===== src/rtl/mackerel_bus_if.sv =====
// 68000 bus-cycle handshake bundle between CPU/decoder and the bus controller.
interface mackerel_bus_if;
  logic AS;         // address strobe, active-low
  logic ROMEN;      // ROM select, active-low
  logic RAMEN;      // RAM select, active-low
  logic MFPEN;      // MFP select, active-low
  logic IACK;       // interrupt-acknowledge cycle, active-low
  logic DTACK_MFP;  // DTACK from MFP, active-low
  logic DTACK;      // DTACK to CPU, active-low
  logic BERR;       // bus error to CPU, active-low
  logic VPA;        // autovector request to CPU, active-low
  logic BUSY;       // cycle in progress

  modport master (
    output AS, ROMEN, RAMEN, MFPEN, IACK, DTACK_MFP,
    input  DTACK, BERR, VPA, BUSY
  );

  modport slave (
    input  AS, ROMEN, RAMEN, MFPEN, IACK, DTACK_MFP,
    output DTACK, BERR, VPA, BUSY
  );
endinterface


===== src/rtl/mackerel_bus_ctrl.sv =====
// Bus-cycle controller: per-device wait states, DTACK/VPA/BERR generation.
// All outputs come straight from flops loaded with the next-state decode.
module mackerel_bus_ctrl #(
  parameter int ROM_WAIT = 2,
  parameter int RAM_WAIT = 0,
  parameter int AV_WAIT  = 16,
  parameter int TIMEOUT  = 64
) (
  input logic           CLK,
  input logic           RST,
  mackerel_bus_if.slave bus
);

  typedef enum logic [2:0] {S_IDLE, S_WAIT, S_ACK, S_AVEC, S_BERR} state_t;
  typedef enum logic [2:0] {C_NONE, C_RAM, C_ROM, C_MFP, C_IACK} cls_t;

  localparam logic [3:0] ROM_W   = 4'(ROM_WAIT);
  localparam logic [3:0] RAM_W   = 4'(RAM_WAIT);
  localparam logic [9:0] AV_LAST = 10'(AV_WAIT - 1);
  localparam logic [9:0] TO_LAST = 10'(TIMEOUT - 1);

  state_t     state, nxt;
  cls_t       cls, cls_n;
  logic [3:0] wcnt, wcnt_n;
  logic [9:0] tcnt, tcnt_n;
  logic       go_ack, go_av;
  logic       dtack_q, berr_q, vpa_q, busy_q;

  // Next-state, class latch and counter update.
  always_comb begin
    nxt    = state;
    cls_n  = cls;
    wcnt_n = wcnt;
    tcnt_n = tcnt;
    go_ack = 1'b0;
    go_av  = 1'b0;
    case (state)
      S_IDLE: begin
        if (!bus.AS) begin
          nxt    = S_WAIT;
          tcnt_n = '0;
          wcnt_n = '0;
          if (!bus.IACK)       cls_n = C_IACK;
          else if (!bus.MFPEN) cls_n = C_MFP;
          else if (!bus.ROMEN) begin
            cls_n  = C_ROM;
            wcnt_n = ROM_W;
          end else if (!bus.RAMEN) begin
            cls_n  = C_RAM;
            wcnt_n = RAM_W;
          end else               cls_n = C_NONE;
        end
      end
      S_WAIT: begin
        if (bus.AS) begin
          nxt = S_IDLE;
        end else begin
          case (cls)
            C_ROM, C_RAM: begin
              if (wcnt == '0) go_ack = 1'b1;
              else            wcnt_n = wcnt - 4'd1;
            end
            C_MFP:  go_ack = !bus.DTACK_MFP;
            C_IACK: begin
              if (!bus.DTACK_MFP)     go_ack = 1'b1;
              else if (tcnt == AV_LAST) go_av = 1'b1;
            end
            default: ;
          endcase
          // Ack/autovector take precedence over a coincident timeout.
          if (go_ack)               nxt = S_ACK;
          else if (go_av)           nxt = S_AVEC;
          else if (tcnt == TO_LAST) nxt = S_BERR;
          else                      tcnt_n = tcnt + 10'd1;
        end
      end
      S_ACK, S_AVEC, S_BERR: begin
        if (bus.AS) nxt = S_IDLE;
      end
      default: nxt = S_IDLE;
    endcase
  end

  // State, counters and registered outputs; synchronous active-low reset.
  always_ff @(posedge CLK) begin
    if (!RST) begin
      state   <= S_IDLE;
      cls     <= C_NONE;
      wcnt    <= '0;
      tcnt    <= '0;
      dtack_q <= 1'b1;
      berr_q  <= 1'b1;
      vpa_q   <= 1'b1;
      busy_q  <= 1'b0;
    end else begin
      state   <= nxt;
      cls     <= cls_n;
      wcnt    <= wcnt_n;
      tcnt    <= tcnt_n;
      dtack_q <= (nxt != S_ACK);
      berr_q  <= (nxt != S_BERR);
      vpa_q   <= (nxt != S_AVEC);
      busy_q  <= (nxt != S_IDLE);
    end
  end

  assign bus.DTACK = dtack_q;
  assign bus.BERR  = berr_q;
  assign bus.VPA   = vpa_q;
  assign bus.BUSY  = busy_q;

endmodule


===== src/flat_wrapper.sv =====
// flat-port wrapper written by rule: the top's interface ports become plain ports
module mackerel_bus_ctrl_flat 
#(
  parameter int ROM_WAIT = 2,
  parameter int RAM_WAIT = 0,
  parameter int AV_WAIT  = 16,
  parameter int TIMEOUT  = 64
)
  (CLK, RST, bus_AS, bus_ROMEN, bus_RAMEN, bus_MFPEN, bus_IACK, bus_DTACK_MFP, bus_DTACK, bus_BERR, bus_VPA, bus_BUSY);
  mackerel_bus_if bus_i ();
  input logic CLK;
  input logic RST;
  input wire logic [$bits(bus_i.AS)-1:0] bus_AS;
  input wire logic [$bits(bus_i.ROMEN)-1:0] bus_ROMEN;
  input wire logic [$bits(bus_i.RAMEN)-1:0] bus_RAMEN;
  input wire logic [$bits(bus_i.MFPEN)-1:0] bus_MFPEN;
  input wire logic [$bits(bus_i.IACK)-1:0] bus_IACK;
  input wire logic [$bits(bus_i.DTACK_MFP)-1:0] bus_DTACK_MFP;
  output wire logic [$bits(bus_i.DTACK)-1:0] bus_DTACK;
  output wire logic [$bits(bus_i.BERR)-1:0] bus_BERR;
  output wire logic [$bits(bus_i.VPA)-1:0] bus_VPA;
  output wire logic [$bits(bus_i.BUSY)-1:0] bus_BUSY;
  assign bus_i.AS = bus_AS;
  assign bus_i.ROMEN = bus_ROMEN;
  assign bus_i.RAMEN = bus_RAMEN;
  assign bus_i.MFPEN = bus_MFPEN;
  assign bus_i.IACK = bus_IACK;
  assign bus_i.DTACK_MFP = bus_DTACK_MFP;
  assign bus_DTACK = bus_i.DTACK;
  assign bus_BERR = bus_i.BERR;
  assign bus_VPA = bus_i.VPA;
  assign bus_BUSY = bus_i.BUSY;
  mackerel_bus_ctrl #(.ROM_WAIT(ROM_WAIT), .RAM_WAIT(RAM_WAIT), .AV_WAIT(AV_WAIT), .TIMEOUT(TIMEOUT)) u_core (.CLK(CLK), .RST(RST), .bus(bus_i));
endmodule

===== config.mk =====
export PLATFORM = ihp-sg13g2
export DESIGN_NAME = mackerel_bus_ctrl_flat
export DESIGN_NICKNAME = d
export VERILOG_FILES = /design/src/rtl/mackerel_bus_if.sv /design/src/rtl/mackerel_bus_ctrl.sv /design/src/flat_wrapper.sv
export SDC_FILE = /design/constraint.sdc
export NUM_CORES = 1
export LEC_CHECK = 0
export BUFFER_PORTS_ARGS = -buffer_cell sg13g2_buf_4
export CAP_MARGIN = 10
export CORE_UTILIZATION = 40
export CTS_BUF_LIST = sg13g2_buf_4 sg13g2_buf_8
export CTS_CLUSTER_SIZE = 5
export DETAILED_ROUTE_END_ITERATION = 10
export PLACE_DENSITY = 0.54
export SYNTH_ARGS = -nofsm -noshare
export SYNTH_HDL_FRONTEND = slang
export SYNTH_SLANG_ARGS = --single-unit

===== constraint.sdc =====
create_clock -name CLK -period 2.28 [get_ports CLK]
set_clock_uncertainty 0.15 [all_clocks]
set_input_delay 0.456 -clock CLK [delete_from_list [all_inputs] [get_ports CLK]]
set_output_delay 0.456 -clock CLK [all_outputs]
set_load 0.1 [all_outputs]

**Word-level counts from Yosys, hierarchy flattened**

Index checks and enable logic that the tools add are counted.

- Mux-type cells: 35
- Bitwise operators: 1
- Reductions and logical operators: 10
- Equality and inequality tests: 20
- Add/subtract/negate cells: 2

Operator list:

| cell | count |
|---|---|
| 10-bit 2-to-1 mux | 5 |
| 3-bit 2-to-1 mux | 9 |
| 4-bit 2-to-1 mux | 6 |
| 10-bit one-hot mux with 2 select lines | 1 |
| 2-bit != test, second input constant | 7 |
| 3-bit by 2-bit equality test with 1-bit output, second input constant | 4 |
| 10-bit by 1-bit adder with 10-bit output, second input constant | 1 |
| 10-bit by 4-bit equality test with 1-bit output, second input constant | 1 |
| 10-bit by 6-bit equality test with 1-bit output, second input constant | 1 |
| 1-bit 2-to-1 mux | 10 |
| 3-bit one-hot mux with 3 select lines | 1 |
| 4-bit one-hot mux with 2 select lines | 1 |
| 3-bit by 1-bit equality test with 1-bit output, second input constant | 2 |
| 3-bit equality test, second input constant | 2 |
| 3-bit by 2-bit != test with 1-bit output, second input constant | 2 |
| 6-bit AND reduction | 1 |
| 5-bit AND reduction | 1 |
| 4-bit zero test | 1 |
| 4-bit by 1-bit subtractor with 4-bit output, second input constant | 1 |
| 3-bit zero test | 1 |
| 3-bit != test, second input constant | 1 |
| 1-bit one-hot mux with 3 select lines | 1 |
| 3-bit nonzero test | 1 |
| 3-bit OR reduction | 1 |
| other kinds (6) | 6 |

- Word-level logic and storage cells: 76
- Flip-flop bits (word level): 24
- Output and inout bits: 4
- Input port bits: 8

**Longest topological paths before layout**

Gate-level depths: netlist of run 1.

- Word-level depth: 11
- Mapped depth: 7

**Worst setup path after synthesis of run 1**

No wires, ideal clock.

- Path type: in2reg
- From: input port bus_DTACK_MFP
- To: register u_core.tcnt[2]
- Cell stages on the path: 6
- Data required time: 2.012 ns
- Arrival: 1.157 ns
- Path slack: 0.855 ns
- Path through: nor2b_1 > a22oi_1 > and3_1 > a21o_1 > nand4_1 > mux2_1

- Word-level cells in the longest chain between the ends: 6

Ends and longest elaborated chain:

| item | RTL line | source |
|---|---|---|
| start: declaration | flat_wrapper.sv:18 | `input wire logic [$bits(bus_i.DTACK_MFP)-1:0] bus_DTACK_MFP;` |
| 1-bit 2-to-1 mux or 1-bit zero test (tied branches) | mackerel_bus_ctrl.sv:65, mackerel_bus_ctrl.sv:63 |  |
| 1-bit one-hot mux with 3 select lines or 1-bit 2-to-1 mux (tied branches) | mackerel_bus_ctrl.sv:58 | `case (cls)` |
| 1-bit 2-to-1 mux | mackerel_bus_ctrl.sv:55 | `if (bus.AS) begin` |
| 1-bit 2-to-1 mux | mackerel_bus_ctrl.sv:37 | `case (state)` |
| 2-bit != test (no source line) | -- |  |
| 6-bit AND reduction (no source line) (*) | -- |  |
| end signal: assignment | mackerel_bus_ctrl.sv:99 | `tcnt <= tcnt_n;` |
| end: declaration | mackerel_bus_ctrl.sv:25 | `logic [9:0] tcnt, tcnt_n;` |

Every way passes the cells marked *; elsewhere a longest branch is shown, timed or not. The select of a mux whose other input is x is not followed.
A chain may end at the register's enable or synchronous reset.

**Final worst setup path of run 1**

- From: register u_core.tcnt[0]
- To: register u_core.tcnt[3]

- Word-level cells in the longest chain between the ends: 8

Ends and longest elaborated chain:

| item |
|---|
| branches (longest 8 deep; another with 10-bit by 1-bit adder with 10-bit output) |

Parallel ways; which one is timed is not known. The select of a mux whose other input is x is not followed.

==> key figures, run 1 <==
Outcome
  – Outcome: complete, no violations

GRT
  – First-pass GRT wire length: 6790 um
  – Total congestion overflow: 0
  – Number of global-route vias before repair: 1,145
  – Antenna violations before repair: 0
  – GRT Util Overall: 0.0483
  – Largest net degree at the start of global routing: 9

Placed design
  – IO buf count: 11
  – Placed cell areas: 2800 sq um
  – RePlAce Congestion: 0.485
  – Detailed placer's ending HPWL: 3300 um

Cells and area
  – Commonest cells after routing, fill and taps aside: 24 x dfrbpq_1, 24 x tiehi, 20 x nand2_1, 18 x nor2_1, 16 x buf_4
  – ANT cells: 0
  – Share of layout cells above drive strength 1: 0.104
  – Area grow syn2layout: 15.4%
  – Final Instance Area: 2880 sq um
  – Fillers: 366
  – Final nets: 212
  – Seq. cell area: 1180 sq um
  – Util after Layout: 0.486
  – Multi-input logic area: 1220 sq um

Setup path
  – Worst setup EP type: flop
  – Critical path data arrival time: 1.52 ns
  – Worst Path Required: 2.20 ns
  – CP max FO: 7
  – Setup crit start kind: flop
  – CP Class: flop to flop

Detailed routing
  – DR pass1 iterations: 4
  – Initial DRC Count: 50
  – Antenna viol nets, final: 0
  – Wirelength per Cell: 20.9 um
  – # DRC: 0
  – Via density: 5.79
  – DR vias: 1,169
  – Final WL: 4230 um

Synth
  – Synthesized area: 2490 sq um
  – Ys Warns: 1
  – Seq/Total Area, Yosys: 0.472
  – Synth unique cells: 27
  – Post-Syn Instances: 163
  – Yosys top cell area share: 0.472
  – Syn Area/Cell: 15.3 sq um
  – Yosys top cell by area: dfrbpq_1
  – Synth area leaders: dfrbpq_1 47%, nand2_1 5.8%, o21ai_1 5.5%, nor2_1 5.2%, a21oi_1 3.6%
  – Synth Register Bits: 24

Floorplan
  – Core ar.: 5910 sq um
  – Die ar.: 13,000 sq um
  – Rows: 20
  – Die H: 114 um
  – Initial core utilization: 0.421
  – IO Pins: 12
  – Tapcells: 0
  – Die Wd: 114 um

Hold path
  – Hold/Removal Path Class: flop to flop

Clock tree
  – Total CTS buffers: 5
  – TritonCTS clock tree: done
  – Clk buf depth: 2
  – CTS Hold Bufs: 0
  – Worst skew pair latency: 0.19 ns
  – Post-CTS setup buffer count: 0
  – CTS clk-pin slew, worst paths: 0.04 ns
  – PostCTS Resize Cnt: 0
  – CTS H-tree depth: 2
  – Clock sink count: 24
  – Root buffer cell: buf_4

STA
  – TNS Setup: 0 ns
  – Fin. max-slew vios: 0
  – Fmax: 627 MHz
  – Final Cycle Share: 0.700
  – Slew margin rel.: 0.841
  – Min Tclk post-route: 1.59 ns
  – Pins over their fanout limit: 0
  – # setup viols final: 0
  – Worst-Margin Slew: 0.399 ns
  – RSZ-0062 raised after global routing: false
  – Final hold vios: 0

Power and ir drop
  – P_leak: 0.198 uW
  – Pwr Density: 284 nW/um^2
  – Maximum VDD drop: 1.83 mV
  – Total Power: 816 uW

Job
  – Max-cap violation count: 0
Yosys cell counts, drive strengths merged:
cell type,n
a21o,2
a21oi,11
a22oi,2
and2,9
and3,2
and4,2
buf,2
dfrbpq,24
inv,10
mux2,3
nand2,20
nand2b,2
nand3,9
nand3b,2
nand4,7
nor2,18
nor2b,5
nor3,9
nor4,3
o21ai,15
or3,2
tiehi,1
xnor2,2
xor2,1
layout make-up:
type	instances	share of cell area
clock buffers	5	0.0252
multi-input cells	126	0.426
tie cells	24	0.0606
flip-flops and latches	24	0.409
inverters	10	0.0189
repair buffers	13	0.0606
critical path, cell delays in order (launching register included):
cell	delay, ns
dfrbpq_1	0.26
and4_1	0.21
and3_1	0.22
a22oi_1	0.12
a21oi_2	0.13
buf_1	0.18
nor3_2	0.06
mux2_1	0.14
stage by stage:
step | hold slack (ns) | worst slack [ns] | instances
floorplan | 0.107 | 0.855 | 186
global placement | 0.133 | 0.578 | 197
detailed placement | 0.125 | 0.528 | 197
CTS | 0.139 | 0.678 | 202
global route | 0.166 | 0.559 | 202
finish | 0.132 | 0.685 | 202
registers in the layout, indices dropped and copies added, names as in the netlist:
| signal | cells |
|---|---|
| u_core.wcnt | 4 |
| u_core.bus.BUSY | 1 |
| u_core.state | 3 |
| u_core.bus.VPA | 1 |
| u_core.bus.DTACK | 1 |
| u_core.tcnt | 10 |
| u_core.bus.BERR | 1 |
| u_core.cls | 3 |
final timing paths:
kind | from | to | slack (ns) | depth (start not counted)
setup / recovery | u_core.tcnt[0] | u_core.tcnt[3] | 0.69 | 7
hold / removal | u_core.wcnt[3] | u_core.wcnt[3] | 0.13 | 2
setup reg to reg | u_core.tcnt[0] | u_core.tcnt[3] | 0.69 | 7
hold reg to reg | u_core.wcnt[3] | u_core.wcnt[3] | 0.13 | 2
kinds of logic (layout without fill, tap and decap cells):
group                     count (synthesis)  count (layout)  share of synthesized area
other                                     1              24                    0.00291
AOI/OAI and AO/OA                        30              30                      0.116
muxes                                     3               3                     0.0218
DFF                                      24              24                      0.472
xor gates and xnor gates                  3               3                     0.0175
and+or+nand+nor                          90              90                      0.336
buffers and inverters                    12              28                     0.0342
routing by layer:
metal | GRT usage | routed length [um] | vias to the layer above
Metal4 | 0 | 55 | 0
Metal2 | 0.121 | 2290 | 513
Metal5 | 0 | 0 | -
Metal3 | 0.0776 | 1880 | 19
Metal1 | - | - | 637
power by group:
part,internal (uW),switching (uW),total [uW]
clock network,80.8,83.5,164
registers,574,7.73,581
logic,25.6,44.6,70.3
total,680,136,816
(Power assumes the default switching activity.)
==> run 2: changes to the inputs <==
Settings changed: PLACE_DENSITY 0.54 to 0.56.
Clock period 2.28 ns to 1.4 ns, I/O delays scaled along.
==> run 2 against run 1 <==
Effect of this change:
- final area up 8.0%
- die area unchanged
- non-clock buffer count up 25
- largest cell class unchanged
- largest power group unchanged
==> key figures, run 2 (synthesis results as in run 1) <==
Outcome
  – Outcome: complete, no violations

STA
  – Slew margin rel.: 0.903 (+0.0620)
  – Pins over their fanout limit: 0 (unchanged)
  – RSZ-0062 raised after global routing: true
  – Hold WS: 0.112 ns (-0.0204 ns)
  – Final Cycle Share: 0.977 (+0.278)
  – Fmax: 731 MHz (+17%)
  – Min Tclk post-route: 1.37 ns (-0.227 ns)
  – Fin. max-slew vios: 0 (unchanged)
  – Worst-Margin Slew: 0.243 ns (-0.155 ns)
  – TNS Setup: 0 ns (unchanged)
  – # setup viols final: 0 (unchanged)
  – Final hold vios: 0 (unchanged)

Power and ir drop
  – Total Power: 1350 uW (+66%)
  – Pwr Density: 435 nW/um^2 (+53%)
  – Clock power frac: 0.203 (about the same)
  – Pint: 1120 uW (+65%)
  – Sequential Power Share: 0.697 (-0.015)
  – P_leak: 0.185 uW (-6.1%)
  – Net Sw Frac: 0.172 (+0.00572)
  – Combinational share of power: 0.100 (+0.014)
  – Maximum VDD drop: 3.09 mV (+69%)
  – NetSw: 233 uW (+71%)

Placed design
  – RePlAce Congestion: 0.489 (+0.83%)
  – DP Cell Count: 217 (+10%)
  – Detailed placer's ending HPWL: 3570 um (+8.4%)
  – IO buf count: 11 (unchanged)
  – Placed cell areas: 2950 sq um (+5.3%)

Floorplan
  – Die Wd: 114 um (unchanged)
  – Die H: 114 um (unchanged)
  – Initial core utilization: 0.421 (unchanged)
  – Rows: 20 (unchanged)
  – IO Pins: 12 (unchanged)
  – Core ar.: 5910 sq um (unchanged)
  – Tapcells: 0 (unchanged)
  – Die ar.: 13,000 sq um (unchanged)

Cells and area
  – Commonest cells after routing, fill and taps aside: 24 x buf_1, 24 x tiehi, 22 x dfrbpq_1, 20 x nand2_1, 17 x nor2_1
  – Top flop regs: u_core.tcnt: 10 flops, u_core.wcnt: 4 flops
  – Final non-filler cell total: 227 (+12%)
  – Final nets: 237 (+12%)
  – Area grow syn2layout: 24.6%
  – Biggest register: u_core.tcnt
  – Share of layout cells above drive strength 1: 0.132 (+0.0282)
  – ANT cells: 0 (unchanged)
  – Fillers: 365 (-0.27%)
  – Max FFs per register: 10 (unchanged)
  – Final Instance Area: 3110 sq um (+8.0%)

Clock tree
  – Worst skew pair latency: 0.19 ns (about the same)
  – CTS clk-pin slew, worst paths: 0.04 ns (about the same)
  – CTS Hold Bufs: 0 (unchanged)
  – Total CTS buffers: 5 (unchanged)
  – Root buffer cell: buf_4
  – Clk buf depth: 2 (unchanged)
  – TritonCTS clock tree: done
  – CTS H-tree depth: 2 (unchanged)
  – Clock sink count: 24 (unchanged)

Setup path
  – Reg2Reg Setup Slack: 0.03 ns (-0.65 ns)
  – Worst path slowest cell: nor4_2
  – CP Class: flop to flop
  – Setup crit start kind: flop
  – Delay-heaviest family, CP: simple AND/OR/NAND/NOR gates
  – Sequence of cells on the critical path: nor4_2 > nand3_1 > nand3_1 > buf_1 > nor3_1 > o21ai_1 > buf_1
  – CP Buf/Inv Count: 2 (+1)
  – Worst setup EP type: flop
  – CP max FO: 3 (-4)
  – Critical path data arrival time: 1.29 ns (-0.23 ns)
  – Largest stage delay on the critical path: 0.20 ns (-0.06 ns)
  – Worst Path Required: 1.32 ns (-0.88 ns)

Detailed routing
  – Final WL: 4590 um (+8.5%)
  – DR vias: 1,275 (+9.1%)
  – DR pass1 iterations: 4 (unchanged)
  – Initial DRC Count: 92 (+84%)
  – # DRC: 0 (unchanged)
  – Wirelength per Cell: 20.2 um (-3.4%)
  – Via density: 5.62 (-2.9%)
  – Antenna viol nets, final: 0 (unchanged)

GRT
  – Number of global-route vias before repair: 1,252 (+9.3%)
  – Largest net degree at the start of global routing: 7 (-2)
  – Antenna violations before repair: 0 (unchanged)
  – First-pass GRT wire length: 7310 um (+7.6%)
  – GRT Util Overall: 0.0510 (+0.00267)
  – Total congestion overflow: 0 (unchanged)

Job
  – Max-cap violation count: 0 (unchanged)

Hold path
  – Hold/Removal Path Class: input port to flop
## run 2: cell types whose count changed in the layout (fill, tap and decap cells not counted), sizes merged
| cell | previous run | this run |
|---|---|---|
| buf | 18 | 43 |
## run 2: what timing repair did
action,CTS,global route
setup buffers,0,5
resized for setup,0,8
endpoints found under the setup margin,0,14
## run 2: path summary, 6_finish.rpt
kind,startpoint,endpoint,cells after the start
min reg2reg,u_core.wcnt[3],u_core.wcnt[3],2
max reg2reg,u_core.wcnt[1],u_core.bus.BERR,7
min,RST,u_core.wcnt[1],2
max,u_core.wcnt[1],u_core.bus.BERR,7
## run 2: power by group through the flow
stage | clock network, uW | logic [uW] | registers, uW
after floorplan | 0 | 69.9 | 963
after global placement | 0 | 124 | 954
after detailed placement | 0 | 126 | 954
after CTS | 287 | 127 | 942
after global routing | 310 | 150 | 943
final | 274 | 135 | 943
## run 2: layout make-up
cell class / count / area [sq um] / area share
clock buffers: 5 / 72.6 / 0.0234
inverters: 10 / 54.4 / 0.0175
multi-input cells: 126 / 1240 / 0.398
flip-flops and latches: 24 / 1180 / 0.380
tie cells: 24 / 174 / 0.0561
repair buffers: 38 / 390 / 0.126
## run 2: stage by stage
step / worst slack, ns / utilization
after floorplan: 0.0623 / -
after global placement: -0.0133 / 0.499
after detailed placement: -0.0508 / 0.499
after CTS: 0.0108 / 0.511
after global routing: -0.0416 / 0.525
final: 0.0319 / 0.525
## run 2: metal layers
layer,track usage,up-vias,wire length (um)
Metal1,-,687,-
Metal2,0.141,568,2720
Metal3,0.0702,20,1760
Metal4,0.00149,0,101
Metal5,0,-,0
==> run 3: changes to the inputs <==
Settings changed: CELL_PAD_IN_SITES_DETAIL_PLACEMENT set to 0, CELL_PAD_IN_SITES_GLOBAL_PLACEMENT set to 2, CORE_ASPECT_RATIO set to 0.6, CORE_MARGIN set to 25, CORE_UTILIZATION 40 to 36, PLACE_DENSITY 0.56 to 0.74.
==> run 3 against run 2 <==
Effect of this change:
- power increased by 0.89%
- worst hold slack better by 0.0026 ns
- die area increased by 39%
- setup slack better by 0.0029 ns
- sequential cell count stayed put
- core utilization fell by 3.8 points
- final area up 0.99%
- clock power increased by 2%
- via count increased by 3.4%
- sequential share of layout area down 0.26 points
- maximum frequency rose by 0.21%
- sequential power barely moved
- critical path type unchanged
==> key figures, run 3 (synthesis results as in run 1) <==
Setup path
  – Sequence of cells on the critical path: nor4_2 > nand3_1 > and3_1 > a21o_2 > nand4_1 > mux2_1
  – Worst setup EP type: flop
  – CP max FO: 4 (+1)
  – Setup crit start kind: flop
  – Reg2Reg Launch Point: u_core.wcnt[0]
  – Reg2Reg Setup Slack: 0.03 ns (about the same)
  – Largest stage delay on the critical path: 0.21 ns (about the same)
  – Worst Reg-to-Reg Cells: 6 (-1)
  – Worst path slowest cell: nor4_2
  – Worst Path Required: 1.33 ns (about the same)
  – Worst r2r dst: u_core.tcnt[2]
  – CP Class: flop to flop
  – Critical path data arrival time: 1.29 ns (about the same)

Clock tree
  – Worst skew pair latency: 0.19 ns (about the same)
  – Root buffer cell: buf_4
  – Total CTS buffers: 5 (unchanged)
  – Clock sink count: 24 (unchanged)
  – CTS clk-pin slew, worst paths: 0.05 ns (about the same)
  – TritonCTS clock tree: done
  – Clk buf depth: 2 (unchanged)
  – CTS H-tree depth: 2 (unchanged)

STA
  – Min Tclk post-route: 1.37 ns (-0.00289 ns)
  – TNS Setup: 0 ns (unchanged)
  – Pins over their fanout limit: 0 (unchanged)
  – # setup viols final: 0 (unchanged)
  – Final hold vios: 0 (unchanged)
  – Hold WS: 0.115 ns (+0.00258 ns)
  – Fmax: 732 MHz (+0.21%)
  – RSZ-0062 raised after global routing: true
  – Slew margin rel.: 0.893 (-0.0104)
  – Final Cycle Share: 0.975 (-0.00207)
  – Fin. max-slew vios: 0 (unchanged)
  – Worst-Margin Slew: 0.269 ns (+0.0261 ns)

Cells and area
  – Commonest cells after routing, fill and taps aside: 26 x buf_1, 24 x tiehi, 20 x nand2_1, 20 x dfrbpq_1, 18 x nor2_1
  – Final non-filler cell total: 230 (+1.3%)
  – ANT cells: 0 (unchanged)
  – Most common cell after layout, fill and taps aside: buf_1
  – Final Instance Area: 3140 sq um (+0.99%)
  – Share of layout cells above drive strength 1: 0.139 (+0.00697)
  – Max FFs per register: 10 (unchanged)
  – Final nets: 240 (+1.3%)
  – Area grow syn2layout: 25.8%
  – Top flop regs: u_core.tcnt: 10 flops, u_core.wcnt: 4 flops
  – Biggest register: u_core.tcnt
  – Fillers: 417 (+14%)

Floorplan
  – Rows: 16 (-20%)
  – Die ar.: 18,000 sq um (+39%)
  – Die H: 114 um (+0.45%)
  – Initial core utilization: 0.387 (-0.0346)
  – IO Pins: 12 (unchanged)
  – Die Wd: 157 um (+38%)
  – Tapcells: 0 (unchanged)
  – Core ar.: 6440 sq um (+9.0%)

GRT
  – Number of global-route vias before repair: 1,329 (+6.2%)
  – GRT Util Overall: 0.0386 (-0.0124)
  – Antenna violations before repair: 0 (unchanged)
  – Total congestion overflow: 0 (unchanged)
  – First-pass GRT wire length: 7650 um (+4.7%)
  – Largest net degree at the start of global routing: 9 (+2)

Detailed routing
  – Final WL: 4860 um (+6.0%)
  – Via density: 5.73 (+2.0%)
  – Wirelength per Cell: 21.1 um (+4.6%)
  – Initial DRC Count: 83 (-9.8%)
  – Antenna viol nets, final: 0 (unchanged)
  – DR vias: 1,318 (+3.4%)
  – DR pass1 iterations: 4 (unchanged)
  – # DRC: 0 (unchanged)

Job
  – Max-cap violation count: 0 (unchanged)

Placed design
  – IO buf count: 11 (unchanged)
  – Detailed placer's ending HPWL: 3820 um (+6.9%)
  – DP Cell Count: 216 (-0.46%)
  – Placed cell areas: 2970 sq um (+0.74%)
  – RePlAce Congestion: 0.480 (-1.8%)

Hold path
  – Worst Hold Launch: RST
  – WHS Path Cells: 2 (unchanged)
  – Hold/Removal Path Class: input port to flop
  – Min-Delay Endpoint: u_core.wcnt[1]

Power and ir drop
  – P_leak: 0.214 uW (+15%)
  – Pwr Density: 435 nW/um^2 (-0.10%)
  – Maximum VDD drop: 4.62 mV (+49%)

Outcome
  – Outcome: complete, no violations
==> run 3: where the power goes <==
group          internal [uW]  switching, uW
clock network            132            147
logic                   56.9           84.9
registers                936           8.12
total                   1120            240
==> run 3: metal layers <==
layer,part of all wire,vias up,global-route usage,wire length [um]
Metal5,0,-,0,0
Metal4,0.016,0,0,80
Metal3,0.50,19,0.0723,2450
Metal2,0.48,604,0.0827,2330
Metal1,-,695,-,-
==> run 3: cell type report <==
| type | instances | area [sq um] | share of cell area |
|---|---|---|---|
| repair buffers | 41 | 414 | 0.132 |
| multi-input cells | 126 | 1240 | 0.395 |
| tie cells | 24 | 174 | 0.0555 |
| inverters | 10 | 54.4 | 0.0174 |
| flip-flops and latches | 24 | 1180 | 0.377 |
| clock buffers | 5 | 72.6 | 0.0231 |
==> run 3: metrics by stage <==
stage | util | total power (uW) | setup WS (ns)
3_3_place_gp | 0.461 | 1090 | -0.0168
3_5_place_dp | 0.461 | 1090 | -0.0306
2_1_floorplan | - | 1030 | 0.0623
5_1_grt | 0.487 | 1420 | -0.0793
4_1_cts | 0.473 | 1360 | 0.00192
6_report | 0.487 | 1360 | 0.0347
==> run 3: worst max-delay path by stage <==
| stage | start | endpoint | slack [ns] | depth (start not counted) |
|---|---|---|---|---|
| floorplan | u_core.tcnt[1] | u_core.tcnt[2] | 0.06 | 7 |
| global placement | bus_DTACK_MFP | u_core.tcnt[7] | -0.02 | 7 |
| detailed placement | bus_DTACK_MFP | u_core.tcnt[7] | -0.03 | 7 |
| CTS | u_core.wcnt[2] | u_core.tcnt[9] | 0.002 | 6 |
| global route | u_core.wcnt[0] | u_core.tcnt[9] | -0.08 | 6 |
| finish | u_core.wcnt[0] | u_core.tcnt[2] | 0.03 | 6 |
==> run 3: repair_timing <==
action / 4_1_cts / 5_1_grt
setup buffers: 0 / 9
gates resized for setup: 0 / 7
endpoints found under the setup margin: 2 / 17
hold buffers: 0 / 0
pin swaps: 1 / 13
==> run 3: critical path: cells and delay by family, from the launching register on <==
kind	cells	cell delay (ns)
flops	1	0.19
compound gates	1	0.16
mux	1	0.16
simple gates	4	0.59
